This run uses the IHP SG13G2 PDK with a modified .lib file. The gates' delay, capacitance and power values were changed, so the results differ from those of the original IHP SG13G2. The other PDK files (.lef, .gds, wire RC) are unchanged.

<file path="src/rtl/ram_arbiter.sv">
// ram_arbiter: round-robin arbiter serialising two requesters onto a RAM read/write port
module ram_arbiter #(
  parameter int DW = 32,
  parameter int AW = 32
) (
  input  logic          clk,
  input  logic          rst,
  input  logic          a_req,
  input  logic          a_we,
  input  logic [AW-1:0] a_addr,
  input  logic [DW-1:0] a_wdata,
  output logic          a_gnt,
  output logic          a_rvalid,
  output logic [DW-1:0] a_rdata,
  input  logic          b_req,
  input  logic          b_we,
  input  logic [AW-1:0] b_addr,
  input  logic [DW-1:0] b_wdata,
  output logic          b_gnt,
  output logic          b_rvalid,
  output logic [DW-1:0] b_rdata,
  output logic          ram_wr_en,
  output logic [AW-1:0] ram_wr_addr,
  output logic [DW-1:0] ram_wr_data,
  output logic          ram_rd_en,
  output logic [AW-1:0] ram_rd_addr,
  input  logic [DW-1:0] ram_rd_data,
  output logic          busy
);
  typedef enum logic [1:0] {IDLE, ISSUE, RDWAIT} state_t;
  state_t state;
  logic owner_b, owner_we, last_b, pick_b, sel_we;
  logic [AW-1:0] sel_addr;
  logic [DW-1:0] sel_wdata;
  // on a tie the requester not granted last wins
  always_comb begin
    pick_b = b_req & (~a_req | ~last_b);
    sel_we = pick_b ? b_we : a_we;
    sel_addr = pick_b ? b_addr : a_addr;
    sel_wdata = pick_b ? b_wdata : a_wdata;
  end
  always_ff @(posedge clk)
    if (rst) begin
      state <= IDLE;
      owner_b <= 1'b0;
      owner_we <= 1'b0;
      last_b <= 1'b1;
      a_gnt <= 1'b0;
      b_gnt <= 1'b0;
      a_rvalid <= 1'b0;
      b_rvalid <= 1'b0;
      a_rdata <= '0;
      b_rdata <= '0;
      ram_wr_en <= 1'b0;
      ram_wr_addr <= '0;
      ram_wr_data <= '0;
      ram_rd_en <= 1'b0;
      ram_rd_addr <= '0;
      busy <= 1'b0;
    end else begin
      a_gnt <= 1'b0;
      b_gnt <= 1'b0;
      a_rvalid <= 1'b0;
      b_rvalid <= 1'b0;
      ram_wr_en <= 1'b0;
      ram_rd_en <= 1'b0;
      case (state)
        IDLE: if (a_req | b_req) begin
          owner_b <= pick_b;
          owner_we <= sel_we;
          last_b <= pick_b;
          a_gnt <= ~pick_b;
          b_gnt <= pick_b;
          if (sel_we) begin
            ram_wr_en <= 1'b1;
            ram_wr_addr <= sel_addr;
            ram_wr_data <= sel_wdata;
          end else begin
            ram_rd_en <= 1'b1;
            ram_rd_addr <= sel_addr;
          end
          state <= ISSUE;
          busy <= 1'b1;
        end
        ISSUE: begin
          state <= owner_we ? IDLE : RDWAIT;
          busy <= ~owner_we;
        end
        RDWAIT: begin
          if (owner_b) b_rdata <= ram_rd_data;
          else a_rdata <= ram_rd_data;
          a_rvalid <= ~owner_b;
          b_rvalid <= owner_b;
          state <= IDLE;
          busy <= 1'b0;
        end
        default: begin
          state <= IDLE;
          busy <= 1'b0;
        end
      endcase
    end
endmodule

</file>
<file path="config.mk">
export PLATFORM = ihp-sg13g2
export DESIGN_NAME = ram_arbiter
export DESIGN_NICKNAME = d
export VERILOG_FILES = /design/src/rtl/ram_arbiter.sv
export SDC_FILE = /design/constraint.sdc
export NUM_CORES = 1
export LEC_CHECK = 0
export ABC_AREA = 1
export BUFFER_PORTS_ARGS = -buffer_cell sg13g2_buf_2
export CAP_MARGIN = 0
export CORE_ASPECT_RATIO = 1.1
export CORE_MARGIN = 20
export CORE_UTILIZATION = 37
export DETAILED_ROUTE_END_ITERATION = 7
export LIB_FILES = /design/modified/sg13g2_stdcell_typ_1p20V_25C.lib
export MAX_ROUTING_LAYER = Metal4
export SLEW_MARGIN = 20
export SYNTH_ARGS = -nofsm -noshare
export SYNTH_HDL_FRONTEND = slang
export SYNTH_SLANG_ARGS = --single-unit
</file>
<file path="constraint.sdc">
create_clock -name clk -period 2.45 [get_ports clk]
set_clock_uncertainty 0.05 [all_clocks]
set_input_delay 0.245 -clock clk [delete_from_list [all_inputs] [get_ports clk]]
set_output_delay 0.245 -clock clk [all_outputs]
set_load 0.05 [all_outputs]
</file>
<file path="ihp-sg13g2_excerpts/config.mk">
# Some lines of ihp-sg13g2/config.mk
# A value set with ?= is a default, which the design's own settings replace.
export DONT_USE_CELLS += \
sg13g2_lgcp_1 \
sg13g2_sighold \
sg13g2_slgcp_1 \
sg13g2_dfrbp_2
export IO_PLACER_V ?= Metal2
export IO_PLACER_H ?= Metal3
export MIN_ROUTING_LAYER    ?= Metal2
export MAX_ROUTING_LAYER    ?= Metal5
</file>
<file path="ihp-sg13g2_excerpts/tech.lef">
# Some lines of ihp-sg13g2/lef/sg13g2_tech.lef
LAYER Metal2
  TYPE ROUTING ;
  DIRECTION VERTICAL ;
  PITCH 0.48 ;
  WIDTH 0.20 ;
END Metal2
LAYER Metal3
  TYPE ROUTING ;
  DIRECTION HORIZONTAL ;
  PITCH 0.42 ;
  WIDTH 0.20 ;
END Metal3
LAYER Metal4
  TYPE ROUTING ;
  DIRECTION VERTICAL ;
  PITCH 0.48 ;
  WIDTH 0.20 ;
END Metal4
LAYER Metal5
  TYPE ROUTING ;
  DIRECTION HORIZONTAL ;
  PITCH 0.42 ;
  WIDTH 0.20 ;
END Metal5
# Some lines of ihp-sg13g2/lef/sg13g2_stdcell.lef
SITE CoreSite
  CLASS CORE ;
  SIZE 0.48 BY 3.78 ;
END CoreSite
</file>
<file path="ihp-sg13g2_excerpts/setRC.tcl">
# Some lines of ihp-sg13g2/setRC.tcl
# Resistance in kohm and capacitance in pF, per um of wire. Final timing uses extracted values instead.
set_layer_rc -layer Metal2 -resistance 2.53519E-03 -capacitance 1.69121E-04
set_layer_rc -layer Metal3 -resistance 1.54329E-03 -capacitance 1.82832E-04
set_layer_rc -layer Metal4 -resistance 6.31424E-04 -capacitance 1.66454E-04
set_layer_rc -layer Metal5 -resistance 6.84051E-04 -capacitance 8.57431E-05
set_wire_rc -signal -resistance 2.07259E-03 -capacitance 1.73072E-04
set_wire_rc -clock -resistance 2.48603E-03 -capacitance 1.44812E-04
</file>
<file path="ihp-sg13g2_excerpts/modified/cells.lib">
/* modified .lib: these are not the original PDK's values */
/* Excerpt of the modified library that the flow read. Cells: for some kinds of gate, the type with
   the most total area after synthesis of the first run. It also covers part of the worst setup path
   after layout of the first run. Some of that path's arcs have their delay table, with only the
   index points near the path's slews and loads. Further tables are examples, with their first few
   index points only. Everything else is left out. */
/* /design/modified/sg13g2_stdcell_typ_1p20V_25C.lib (modified) */
library (sg13g2_stdcell_typ_1p20V_25C) {
  delay_model : table_lookup;
  capacitive_load_unit (1,pf);
  leakage_power_unit : "1pW";
  time_unit : "1ns";
  voltage_unit : "1V";
  nom_voltage : 1.2;
  power_lut_template (POWER_7x7ds1) {
    variable_1 : input_transition_time;
    variable_2 : total_output_net_capacitance;
  }
  lu_table_template (TIMING_DELAY_7x7ds1) {
    variable_1 : input_net_transition;
    variable_2 : total_output_net_capacitance;
  }
  power_lut_template (passive_POWER_7x1ds1) {
    variable_1 : input_transition_time;
  }
  cell (sg13g2_a21oi_1) {
    area : 9.072;
    cell_leakage_power : 179.729;
    pin (Y) {
      direction : "output";
      function : "!((A1*A2)+B1)";
      timing () {
        related_pin : "A1";
        timing_sense : negative_unate;
        timing_type : combinational;
        cell_rise (TIMING_DELAY_7x7ds1) {
          index_1 ("0.0186, 0.0966, 0.174");
          index_2 ("0.001, 0.0234, 0.039");
          values ( \
            "0.0337753, 0.128666, 0.19349", \
            "0.0523064, 0.152037, 0.217166", \
            "0.0624504, 0.171685, 0.237643" \
          );
        }
      }
      internal_power () {
        related_pin : "B1";
        rise_power (POWER_7x7ds1) {
          index_1 ("0.0186, 0.0966, 0.174");
          index_2 ("0.001, 0.0234");
          values ( \
            "0.00191816, 0.00230087", \
            "0.00186732, 0.00208801", \
            "0.00199903, 0.00202253" \
          );
        }
      }
    }
    pin (A1) {
      direction : "input";
      capacitance : 0.00289336;
    }
    pin (A2) {
      direction : "input";
      capacitance : 0.00292751;
    }
    pin (B1) {
      direction : "input";
      capacitance : 0.00276316;
    }
  }
  cell (sg13g2_buf_1) {
    area : 7.2576;
    pin (X) {
      direction : "output";
      function : "A";
      timing () {
        related_pin : "A";
        timing_sense : positive_unate;
        timing_type : combinational;
        cell_fall (TIMING_DELAY_7x7ds1) {
          index_1 ("0.0186, 0.0966, 0.174, 0.3294");
          index_2 ("0.0234, 0.039");
          values ( \
            "0.096023, 0.127069", \
            "0.126501, 0.157606", \
            "0.145483, 0.176685", \
            "0.173184, 0.204301" \
          );
        }
      }
    }
    pin (A) {
      direction : "input";
      capacitance : 0.00199178;
    }
  }
  cell (sg13g2_buf_2) {
    area : 9.072;
    cell_leakage_power : 174.283;
    pin (X) {
      direction : "output";
      function : "A";
    }
    pin (A) {
      direction : "input";
      capacitance : 0.00230495;
    }
  }
  cell (sg13g2_dfrbpq_1) {
    area : 48.9888;
    cell_leakage_power : 439.044;
    pin (Q) {
      direction : "output";
      function : "IQ";
      timing () {
        related_pin : "CLK";
        timing_sense : non_unate;
        timing_type : rising_edge;
        cell_fall (TIMING_DELAY_7x7ds1) {
          index_1 ("0.0186, 0.0966");
          index_2 ("0.001, 0.0234, 0.039");
          values ( \
            "0.140399, 0.190297, 0.221795", \
            "0.174624, 0.224636, 0.256259" \
          );
        }
      }
    }
    pin (CLK) {
      direction : "input";
      capacitance : 0.0025758;
      internal_power () {
        rise_power (passive_POWER_7x1ds1) {
          index_1 ("0.0186, 0.0966");
          values ( \
            "0.0160179, 0.0154577" \
          );
        }
      }
    }
    pin (D) {
      direction : "input";
      capacitance : 0.00132025;
    }
    pin (RESET_B) {
      direction : "input";
      capacitance : 0.00473059;
    }
    ff (IQ,IQN) {
      clear : "RESET_B'";
      clocked_on : "CLK";
      next_state : "D";
    }
  }
  cell (sg13g2_inv_1) {
    area : 5.4432;
    cell_leakage_power : 50.4026;
    pin (Y) {
      direction : "output";
      function : "!(A)";
      timing () {
        related_pin : "A";
        timing_sense : negative_unate;
        timing_type : combinational;
        cell_rise (TIMING_DELAY_7x7ds1) {
          index_1 ("0.0186, 0.0966, 0.174");
          index_2 ("0.001, 0.0234");
          values ( \
            "0.0226212, 0.0933866", \
            "0.0438167, 0.140117", \
            "0.0544052, 0.177133" \
          );
        }
      }
    }
    pin (A) {
      direction : "input";
      capacitance : 0.0030395;
    }
  }
  cell (sg13g2_mux2_1) {
    area : 18.144;
    cell_leakage_power : 310.387;
    pin (X) {
      direction : "output";
      function : "(!S*A0)+(S*A1)";
      timing () {
        related_pin : "A0";
        timing_sense : positive_unate;
        timing_type : combinational;
        cell_rise (TIMING_DELAY_7x7ds1) {
          index_1 ("0.0186, 0.0966, 0.174");
          index_2 ("0.001, 0.0234");
          values ( \
            "0.0521009, 0.0986729", \
            "0.0755211, 0.122313", \
            "0.0914583, 0.138839" \
          );
        }
      }
    }
    pin (A0) {
      direction : "input";
      capacitance : 0.00266933;
    }
    pin (A1) {
      direction : "input";
      capacitance : 0.00276923;
    }
    pin (S) {
      direction : "input";
      capacitance : 0.0048483;
    }
  }
  cell (sg13g2_nand2_1) {
    area : 7.2576;
    cell_leakage_power : 64.184;
    pin (Y) {
      direction : "output";
      function : "!(A*B)";
      timing () {
        related_pin : "A";
        timing_sense : negative_unate;
        timing_type : combinational;
        cell_rise (TIMING_DELAY_7x7ds1) {
          index_1 ("0.0186, 0.0966, 0.174");
          index_2 ("0.001, 0.0234");
          values ( \
            "0.016357, 0.0625394", \
            "0.031468, 0.0932494", \
            "0.0390091, 0.117582" \
          );
        }
        cell_fall (TIMING_DELAY_7x7ds1) {
          index_1 ("0.0186, 0.0966");
          index_2 ("0.001, 0.0234");
          values ( \
            "0.0217075, 0.0893822", \
            "0.0381105, 0.119231" \
          );
        }
      }
      internal_power () {
        related_pin : "B";
        rise_power (POWER_7x7ds1) {
          index_1 ("0.0186, 0.0966");
          index_2 ("0.001, 0.0234, 0.039");
          values ( \
            "0.00255114, 0.0027441, 0.00271182", \
            "0.00235163, 0.00256606, 0.00257286" \
          );
        }
      }
    }
    pin (A) {
      direction : "input";
      capacitance : 0.00305909;
    }
    pin (B) {
      direction : "input";
      capacitance : 0.00315681;
    }
  }
  cell (sg13g2_nand2_2) {
    area : 10.8864;
    pin (Y) {
      direction : "output";
      function : "!(A*B)";
      timing () {
        related_pin : "A";
        timing_sense : negative_unate;
        timing_type : combinational;
        cell_fall (TIMING_DELAY_7x7ds1) {
          index_1 ("0.0186, 0.0966");
          index_2 ("0.001, 0.0468");
          values ( \
            "0.0199865, 0.0925106", \
            "0.0350382, 0.122317" \
          );
        }
      }
    }
    pin (A) {
      direction : "input";
      capacitance : 0.00592712;
    }
    pin (B) {
      direction : "input";
      capacitance : 0.00605592;
    }
  }
  cell (sg13g2_nand2b_1) {
    area : 9.072;
    pin (Y) {
      direction : "output";
      function : "!(!A_N*B)";
      timing () {
        related_pin : "B";
        timing_sense : negative_unate;
        timing_type : combinational;
        cell_rise (TIMING_DELAY_7x7ds1) {
          index_1 ("0.0186, 0.0966, 0.174");
          index_2 ("0.001, 0.0234");
          values ( \
            "0.0188328, 0.0651508", \
            "0.0376842, 0.0963562", \
            "0.0476447, 0.121305" \
          );
        }
      }
    }
    pin (A_N) {
      direction : "input";
      capacitance : 0.00237671;
    }
    pin (B) {
      direction : "input";
      capacitance : 0.00320689;
    }
  }
  cell (sg13g2_nor2_1) {
    area : 7.2576;
    cell_leakage_power : 83.7527;
    pin (Y) {
      direction : "output";
      function : "!(A+B)";
      timing () {
        related_pin : "B";
        timing_sense : negative_unate;
        timing_type : combinational;
        cell_rise (TIMING_DELAY_7x7ds1) {
          index_1 ("0.0186, 0.0966");
          index_2 ("0.001, 0.0234, 0.039");
          values ( \
            "0.0311905, 0.147738, 0.22702", \
            "0.0513201, 0.178805, 0.258175" \
          );
        }
      }
    }
    pin (A) {
      direction : "input";
      capacitance : 0.00252376;
    }
    pin (B) {
      direction : "input";
      capacitance : 0.00242282;
    }
  }
  cell (sg13g2_o21ai_1) {
    area : 9.072;
    cell_leakage_power : 127.906;
    pin (Y) {
      direction : "output";
      function : "!((A1+A2)*B1)";
      timing () {
        related_pin : "A1";
        timing_sense : negative_unate;
        timing_type : combinational;
        cell_rise (TIMING_DELAY_7x7ds1) {
          index_1 ("0.0186, 0.0966");
          index_2 ("0.001, 0.0234");
          values ( \
            "0.0621626, 0.207973", \
            "0.0886739, 0.23811" \
          );
        }
      }
    }
    pin (A1) {
      direction : "input";
      capacitance : 0.00323669;
    }
    pin (A2) {
      direction : "input";
      capacitance : 0.00320698;
    }
    pin (B1) {
      direction : "input";
      capacitance : 0.00308124;
    }
  }
  cell (sg13g2_tiehi) {
    area : 7.2576;
    cell_leakage_power : 68.518;
    pin (L_HI) {
      direction : "output";
      function : "1";
    }
  }
}
</file>
The following results are with the modified .lib, not the original.
# Yosys cells after proc, flatten, opt, wreduce, memory -nomap -nowiden
# Cells that the tools add are included.
# word_totals
reg_bits	172
# classes
eq_ne	3
mux	10
bitwise_logic	12
reduce_logical	8
# op_table
cell	count
32-bit two-way mux	2
1-bit inverter	9
2-bit AND reduction	3
3-bit AND reduction	2
1-bit two-way mux	4
2-bit two-way mux	2
2-bit one-hot mux with 2 select lines	1
3-bit OR reduction	1
2-bit by 1-bit == test with 1-bit output, second input constant	1
2-bit == test, second input constant	1
2-bit logical NOT	1
2-bit != test, second input constant	1
1-bit OR	2
1-bit one-hot mux with 2 select lines	1
2-bit OR reduction	1
1-bit AND	1

# Depth between registers and ports, before layout
# Gate-level depths: netlist of the first run.
# depth
word_depth	6
mapped_depth	10
depth_no_buf	7

# Worst setup path before layout of the first run
# No wires, ideal clock.
# synth_path
path_type	in2reg
from	input b_req
to	register ram_wr_addr[12]
arrival_time_ns	0.794
setup_slack_ns	1.496
stages	10
n_path_buf	5
cell_sequence	buf_8 > nor2_1 > nor2_2 > buf_8 > nand3_1 > buf_8 > buf_16 > buf_8 > nand2_1 > a21oi_1
# synth_between
elab_chain_cells	3
word_cells_on_any_way	5
cone_classes	2 x mux; 2 x bitwise; 1 x reduce/logical
# synth_lines
element	line_no	text
start: declaration	15	input logic b_req,
1-bit AND	37	pick_b = b_req & (~a_req | ~last_b);
1-bit two-way mux	38	sel_we = pick_b ? b_we : a_we;
3-bit AND reduction (no line)	n/a	
end signal: assignment	76	ram_wr_addr <= sel_addr;
end: declaration	23	output logic [AW-1:0] ram_wr_addr,
# Parallel ways exist; a longest one is shown, timed or not.
# A chain may end at the register's enable or synchronous reset.

# Final worst setup path of the first run
# layout_path
from	register last_b
to	register ram_wr_data[24]
# layout_between
elab_chain_cells	5
word_cells_on_any_way	6
cone_classes	2 x mux; 3 x bitwise; 1 x reduce/logical
# layout_lines
element	line_no	text
start: declaration	32	logic owner_b, owner_we, last_b, pick_b, sel_we;
start signal: assignment	71	last_b <= pick_b;
1-bit inverter *	37	
1-bit OR *	37	
1-bit AND *	37	
1-bit two-way mux	38	
3-bit AND reduction (no line)	n/a	
end signal: assignment	77	ram_wr_data <= sel_wdata;
end: declaration	24	output logic [DW-1:0] ram_wr_data,
# Every way passes the cells marked *; elsewhere a longest branch is shown, timed or not.

# Cells and area after synthesis of the first run, for the excerpt's cell types
# synth_cells_by_type
cell_type	count	total_area_um2
dfrbpq_1	172	8426.1
nand2_1	201	1458.8
a21oi_1	129	1170.3
o21ai_1	65	589.7
mux2_1	32	580.6
inv_1	105	571.5
nor2_1	76	551.6
buf_2	32	290.3
buf_1	28	203.2
nand2b_1	4	36.3
nand2_2	2	21.8
tiehi	1	7.3
other types (7)	119	1299.1
total	966	15206.5

# Slew, load and delay along the final worst setup path of the first run
# Loads are pin plus wire capacitance. Wire resistance can move a delay away from a plain table lookup.
# layout_launch
path_type	reg2reg
launch_clk_at_ns	0.3035
# layout_path_arcs
cell_type	pins	edges	input_wire_delay_ns	in_slew_ns	fanout	output_load_pF	cell_delay_ns
dfrbpq_1	CLK->Q	rise->fall	0.0000	0.0235	2	0.0114	0.1656
nand2_2	A->Y	fall->rise	0.0001	0.0395	8	0.0408	0.0632
nand2_2	A->Y	rise->fall	0.0003	0.0675	5	0.0281	0.0772
buf_1	A->X	fall->fall	0.0001	0.0714	8	0.0342	0.1377
nand2b_1	B->Y	fall->rise	0.0002	0.0994	2	0.0076	0.0556
nand3_1	A->Y	rise->fall	0.0000	0.0417	7	0.0315	0.1720
buf_1	A->X	fall->fall	0.0010	0.1971	8	0.0286	0.1597
buf_1	A->X	fall->fall	0.0003	0.0856	7	0.0262	0.1276
buf_1	A->X	fall->fall	0.0001	0.0778	8	0.0326	0.1374
nand2_1	A->Y	fall->rise	0.0001	0.0950	1	0.0038	0.0388
nand2_1	A->Y	rise->fall	0.0000	0.0292	1	0.0028	0.0296
nor2_1	B->Y	fall->rise	0.0000	0.0252	1	0.0030	0.0433
# layout_capture
arrival_time_ns	1.5136
required_ns	2.5945
setup_slack_ns	1.0809

The following results are with the modified .lib, not the original.
==> results of run 1 <==
routing by layer:
metal / up-vias / GRT usage / part of all wire
Metal1: 4238 / - / -
Metal5: - / - / 0
Metal2: 3388 / 0.209 / 0.51
Metal4: 0 / 0 / 0.013
Metal3: 76 / 0.147 / 0.47
through the flow:
step           area (um^2)  worst slack [ns]
2_1_floorplan        16400              1.50
3_3_place_gp         19400             0.968
3_5_place_dp         19400             0.894
4_1_cts              20900              1.03
5_1_grt              20900             0.868
6_report             20900              1.08
logic make-up (layout without fill, tap and decap cells):
| group | after synthesis | count (layout) | synth area share |
|---|---|---|---|
| flops | 172 | 172 | 0.554 |
| simple gates | 385 | 385 | 0.197 |
| compound gates | 194 | 194 | 0.116 |
| other cells | 1 | 172 | 0.000477 |
| buf+inv | 182 | 602 | 0.0943 |
| mux | 32 | 32 | 0.0382 |
state kept, by name, indices dropped and copies added, names as in the netlist:
register and count:
owner_we 1, b_rvalid 1, ram_wr_addr 32, state 2, b_gnt 1, owner_b 1, busy 1, a_rdata 32
ram_wr_data 32, ram_wr_en 1, ram_rd_en 1, ram_rd_addr 32, b_rdata 32, last_b 1, a_gnt 1, a_rvalid 1
cell usage after synthesis:
| master | instances |
|---|---|
| buf_16 | 1 |
| buf_4 | 6 |
| tiehi | 1 |
| buf_8 | 10 |
| nor2_1 | 76 |
| o21ai_1 | 65 |
| buf_1 | 28 |
| dfrbpq_1 | 172 |
| inv_1 | 105 |
| nand3b_1 | 1 |
| mux2_1 | 32 |
| nor2_2 | 1 |
| a21oi_1 | 129 |
| buf_2 | 32 |
| nor2b_1 | 1 |
| nand2_1 | 201 |
| nand2_2 | 2 |
| nand3_1 | 99 |
| nand2b_1 | 4 |
worst paths after layout:
| check | end | cells after the start | from | slack (ns) |
|---|---|---|---|---|
| hold / removal | ram_rd_addr[19] | 2 | rst | 0.04 |
| setup reg to reg | ram_wr_data[24] | 11 | last_b | 1.08 |
| hold reg to reg | a_rdata[5] | 2 | a_rdata[5] | 0.20 |
| setup / recovery | ram_wr_data[24] | 11 | last_b | 1.08 |
area by class of cell:
| type | count | area share |
|---|---|---|
| flip-flops and latches | 172 | 0.403 |
| multi-input cells | 611 | 0.255 |
| repair buffers | 436 | 0.180 |
| clock buffers | 49 | 0.0719 |
| tie cells | 172 | 0.0597 |
| inverters | 105 | 0.0273 |
| clock inverters | 12 | 0.00312 |
report_power, final:
part           switching, mW  internal, mW
clock                  0.884          2.39
sequential            0.0595          5.86
combinational          0.709         0.389
==> qor.yml, run 1 <==
drv_fanout: 1
die-area_mm2: 0.0589
setup_tns_ns: 0
cts_made_buffers: 49
ys_warn_count: 1
cts-resized-gates: 0
core_mm2: 0.0401
regArea_mm2: 0.00843
die_w_um: 233
grt_usage: 0.121
dp_cells: 1496
syn_avg_cell_area_um2: 15.7
total_power_mw: 10.3
setup.worst_path.class: "reg2reg"
required_ns: 2.59
tightest_slew_ns: 0.294
violations: "max-fanout violations"
grt_overflow: 0
drt-vias-per-instance: 4.95
synthDominantCellAreaShare: 0.554
grt_pass1_wl_um: 59000
maxCapViolCount: 0
drtIter0Drc: 338
grt_max_degree: 17
wl_metal3_um: 18700
cp-start-kind: "register"
setup.worst_path.end_class: "register"
drt_wl_total_um: 39500
setup_viol: 0
max-vdd-ir-drop_mv: 12.9
drc_errors: 0
layout.cells.non_filler: 1557
final.period_utilization: 0.559
fill_cells: 2348
powerDensity_mw_per_mm2: 492
fmax_mhz: 730
antenna_cells: 0
layout_commonest_cell: "buf_2"
die_h_um: 253
antenna_found_initial: 0
pin_count: 333
drive_above_1_share: 0.247
maxSlewHeadroom: 0.883
critical_path_peak_fanout: 8
synth.distinct_cells: 19
status: "complete, but fails checks"
hpwl_um: 32900
p_leak_nw: 1490
synth_area_leaders: "dfrbpq_1 55%, nand2_1 9.6%, a21oi_1 7.7%, nand3_1 5.9%, o21ai_1 3.9%"
cts_tree: "built"
min_path_type: "in2reg"
initial_core_util: 0.379
multi_input_area_mm2: 0.00534
fp-row-count: 55
htree_levels: 5
gp_congestion: 0.767
cp_slowest_cell: "dfrbpq_1"
clock-sinks: 172
ys_ff_latch: 172
worstPathArrival_ns: 1.51
syn_inst: 966
max_stage_delay_ns: 0.17
taps: 0
fin_crit_ns: 1.37
cts_setup_buffers: 0
rsz0062_at_grt: "no"
postCtsHoldBufs: 0
slew_violations: 0
grt_pass1_vias: 8235
worst-path-buf-inv: 4
metal2_length_um: 20300
seq_area_frac_synth: 0.554
clock_path_buffers: 3
wl_per_cell_um: 25.4
first_pass_iters: 6
final-hold-violation-count: 0
cp_common_cell: "buf_1"
finalCoreUtilization: 0.522
nets: 1713
cts_root_buffer: "buf_8"
vias: 7702
yosysTopAreaCell: "dfrbpq_1"
layout_common_cells: "332 x buf_2, 201 x nand2_1, 172 x dfrbpq_1, 172 x tiehi, 129 x a21oi_1"
ant_nets: 0
syn_area_mm2: 0.0152
area_growth_pct: 37.6
crit_family: "buffers and inverters"
dr_wl_metal4_um: 502
holdWs_ns: 0.0390
clkLatencyLatePin_ns: 0.30
clkTransAtPathRegs_ns: 0.02
worstPathCellList: "nand2_2 -> nand2_2 -> buf_1 -> nand2b_1 -> nand3_1 -> buf_1 -> buf_1 -> buf_1 -> nand2_1 -> nand2_1 -> nor2_1"
io_buffer_count: 332
Power figures use the tool's default switching activity.
==> inputs of run 2 (changes only) <==
==> constraint.sdc (replaced) <==
create_clock -name clk -period 1.13 [get_ports clk]
set_clock_uncertainty 0.05 [all_clocks]
set_input_delay 0.113 -clock clk [delete_from_list [all_inputs] [get_ports clk]]
set_output_delay 0.113 -clock clk [all_outputs]
set_load 0.05 [all_outputs]
The following results are with the modified .lib, not the original.
==> qor.yml, run 2 (synthesis gave the netlist of run 1 again) <==
status: "complete, but fails checks"  # unchanged
violations: "max-fanout violations"  # unchanged
htree_levels: 5  # unchanged
setup.worst_path.class: "reg2reg"  # unchanged
worst-path-buf-inv: 4  # unchanged
metal2_length_um: 24400  # was 20300 um
layout_common_cells: "355 x buf_2, 201 x nand2_1, 172 x dfrbpq_1, 172 x tiehi, 156 x dlygate4sd3_1"  # was 332 x buf_2, 201 x nand2_1, 172 x dfrbpq_1, 172 x tiehi, 129 x a21oi_1
powerDensity_mw_per_mm2: 958  # was 492 mW/mm^2
grt_usage: 0.141  # was 0.121
die-area_mm2: 0.0589  # unchanged
clkLatencyLatePin_ns: 0.30  # about the same
clockPowerShare: 0.310  # was 0.318
cts_root_buffer: "buf_8"  # unchanged
cts_tree: "built"  # unchanged
tightest_slew_ns: 0.201  # was 0.294 ns
wl_per_cell_um: 26.3  # was 25.4 um
final.period_utilization: 0.901  # was 0.559
drc_errors: 0  # unchanged
hpwl_um: 33300  # was 32900 um
cts_made_buffers: 49  # unchanged
min_path_type: "in2reg"  # unchanged
maxCapViolCount: 0  # unchanged
grt_pass1_wl_um: 68300  # was 59000 um
nets: 1903  # was 1713
fp-row-count: 55  # unchanged
cp_common_cell: "buf_1"  # unchanged
taps: 0  # unchanged
worstPathCellList: "inv_1 -> nand2b_1 -> nor2_2 -> buf_1 -> buf_1 -> buf_2 -> nand3_1 -> a21oi_1"  # was nand2_2 -> nand2_2 -> buf_1 -> nand2b_1 -> nand3_1 -> buf_1 -> buf_1 -> buf_1 -> nand2_1 -> nand2_1 -> nor2_1
drv_fanout: 1  # unchanged
die_h_um: 253  # unchanged
antenna_cells: 0  # unchanged
fill_cells: 2088  # was 2348
drt_wl_total_um: 45900  # was 39500 um
seqPwrFrac: 0.561  # was 0.575
area_growth_pct: 57.1  # was 37.6%
fmax_mhz: 982  # was 730 MHz
rsz0062_at_grt: "no"  # unchanged
gp_congestion: 0.770  # was 0.767
clock-sinks: 172  # unchanged
p_leak_nw: 1340  # was 1490 nW
max-vdd-ir-drop_mv: 17.3  # was 12.9 mV
die_w_um: 233  # unchanged
required_ns: 1.27  # was 2.59 ns
io_buffer_count: 332  # unchanged
final-hold-violation-count: 0  # unchanged
wl_metal3_um: 19700  # was 18700 um
setup_viol: 0  # unchanged
layout_commonest_cell: "buf_2"  # unchanged
p_sw_mw: 3.70  # was 1.65 mW
drt-vias-per-instance: 5.10  # was 4.95
cp_slowest_cell: "dfrbpq_1"  # unchanged
drtIter0Drc: 411  # was 338
max_stage_delay_ns: 0.16  # was 0.17 ns
vias: 8915  # was 7702
clock_path_buffers: 3  # unchanged
setup_tns_ns: 0  # unchanged
slew_violations: 0  # unchanged
drive_above_1_share: 0.239  # was 0.247
cp-start-kind: "register"  # unchanged
ant_nets: 0  # unchanged
p_int_mw: 19.2  # was 8.63 mW
worstPathArrival_ns: 1.16  # was 1.51 ns
crit_family: "buffers and inverters"  # unchanged
swShare: 0.162  # was 0.161
dr_wl_metal4_um: 1860  # was 502 um
critical_path_peak_fanout: 7  # was 8
r2r_slack_ns: 0.11  # was 1.08 ns
initial_core_util: 0.379  # unchanged
setup.worst_path.end_class: "register"  # unchanged
antenna_found_initial: 0  # unchanged
pin_count: 333  # unchanged
fin_crit_ns: 1.02  # was 1.37 ns
clkTransAtPathRegs_ns: 0.02  # about the same
grt_max_degree: 17  # unchanged
grt_overflow: 0  # unchanged
maxSlewHeadroom: 0.920  # was 0.883
comb_power_share: 0.129  # was 0.107
core_mm2: 0.0401  # unchanged
holdWs_ns: 0.0170  # was 0.0390 ns
grt_pass1_vias: 9295  # was 8235
first_pass_iters: 5  # was 6
cts_setup_buffers: 0  # unchanged
## run 2: worst paths after layout
kind | startpoint | end | cells after the start
setup / recovery | state[0] | ram_wr_addr[12] | 8
hold / removal | a_addr[0] | ram_rd_addr[0] | 5
setup reg to reg | state[0] | ram_wr_addr[12] | 8
hold reg to reg | ram_rd_addr[30] | ram_rd_addr[30] | 2
## run 2: stage by stage
step	utilization	area, um^2	power (mW)	worst slack, ns	cells
finish	0.595	23900	22.9	0.112	1747
global route	0.595	23900	23.5	0.00331	1747
CTS	0.595	23900	22.9	0.0858	1747
detailed placement	0.493	19800	15.4	0.100	1530
global placement	0.493	19800	15.4	0.117	1530
floorplan	-	16400	14.5	0.270	1137
## run 2: area by class of cell
cell class | instances | area, um^2 | area share
inverter | 105 | 572 | 0.0239
clock inverter | 12 | 65.3 | 0.00273
multi-input combinational | 611 | 5340 | 0.224
clock buffer | 49 | 1500 | 0.0630
sequential | 172 | 8430 | 0.353
tie | 172 | 1250 | 0.0523
timing repair buffer | 626 | 6730 | 0.282
## run 2: repair_timing
| item | in CTS | in global routing |
|---|---|---|
| hold buffers | 156 | 0 |
| endpoints found under the setup margin | 0 | 9 |
| hold endpoints to repair | 155 | 0 |
| gates resized for setup | 0 | 2 |
## run 2: worst min-delay path: stages
cell and delay (ns):
buf_2 0.05, nand2_1 0.02, nand2_1 0.07, nand3_1 0.04
a21oi_1 0.03
## run 2: metal layers
layer / GRT usage / part of all wire
Metal5: - / 0
Metal4: 0.00688 / 0.040
Metal3: 0.155 / 0.43
Metal2: 0.256 / 0.53
## run 2: power groups by stage
| stage | logic [mW] | registers [mW] | clock network, mW |
|---|---|---|---|
| floorplan | 1.03 | 13.5 | 0 |
| global placement | 2.48 | 12.9 | 0 |
| detailed placement | 2.51 | 12.9 | 0 |
| CTS | 2.91 | 12.8 | 7.19 |
| global route | 3.17 | 12.8 | 7.47 |
| finish | 2.96 | 12.8 | 7.09 |
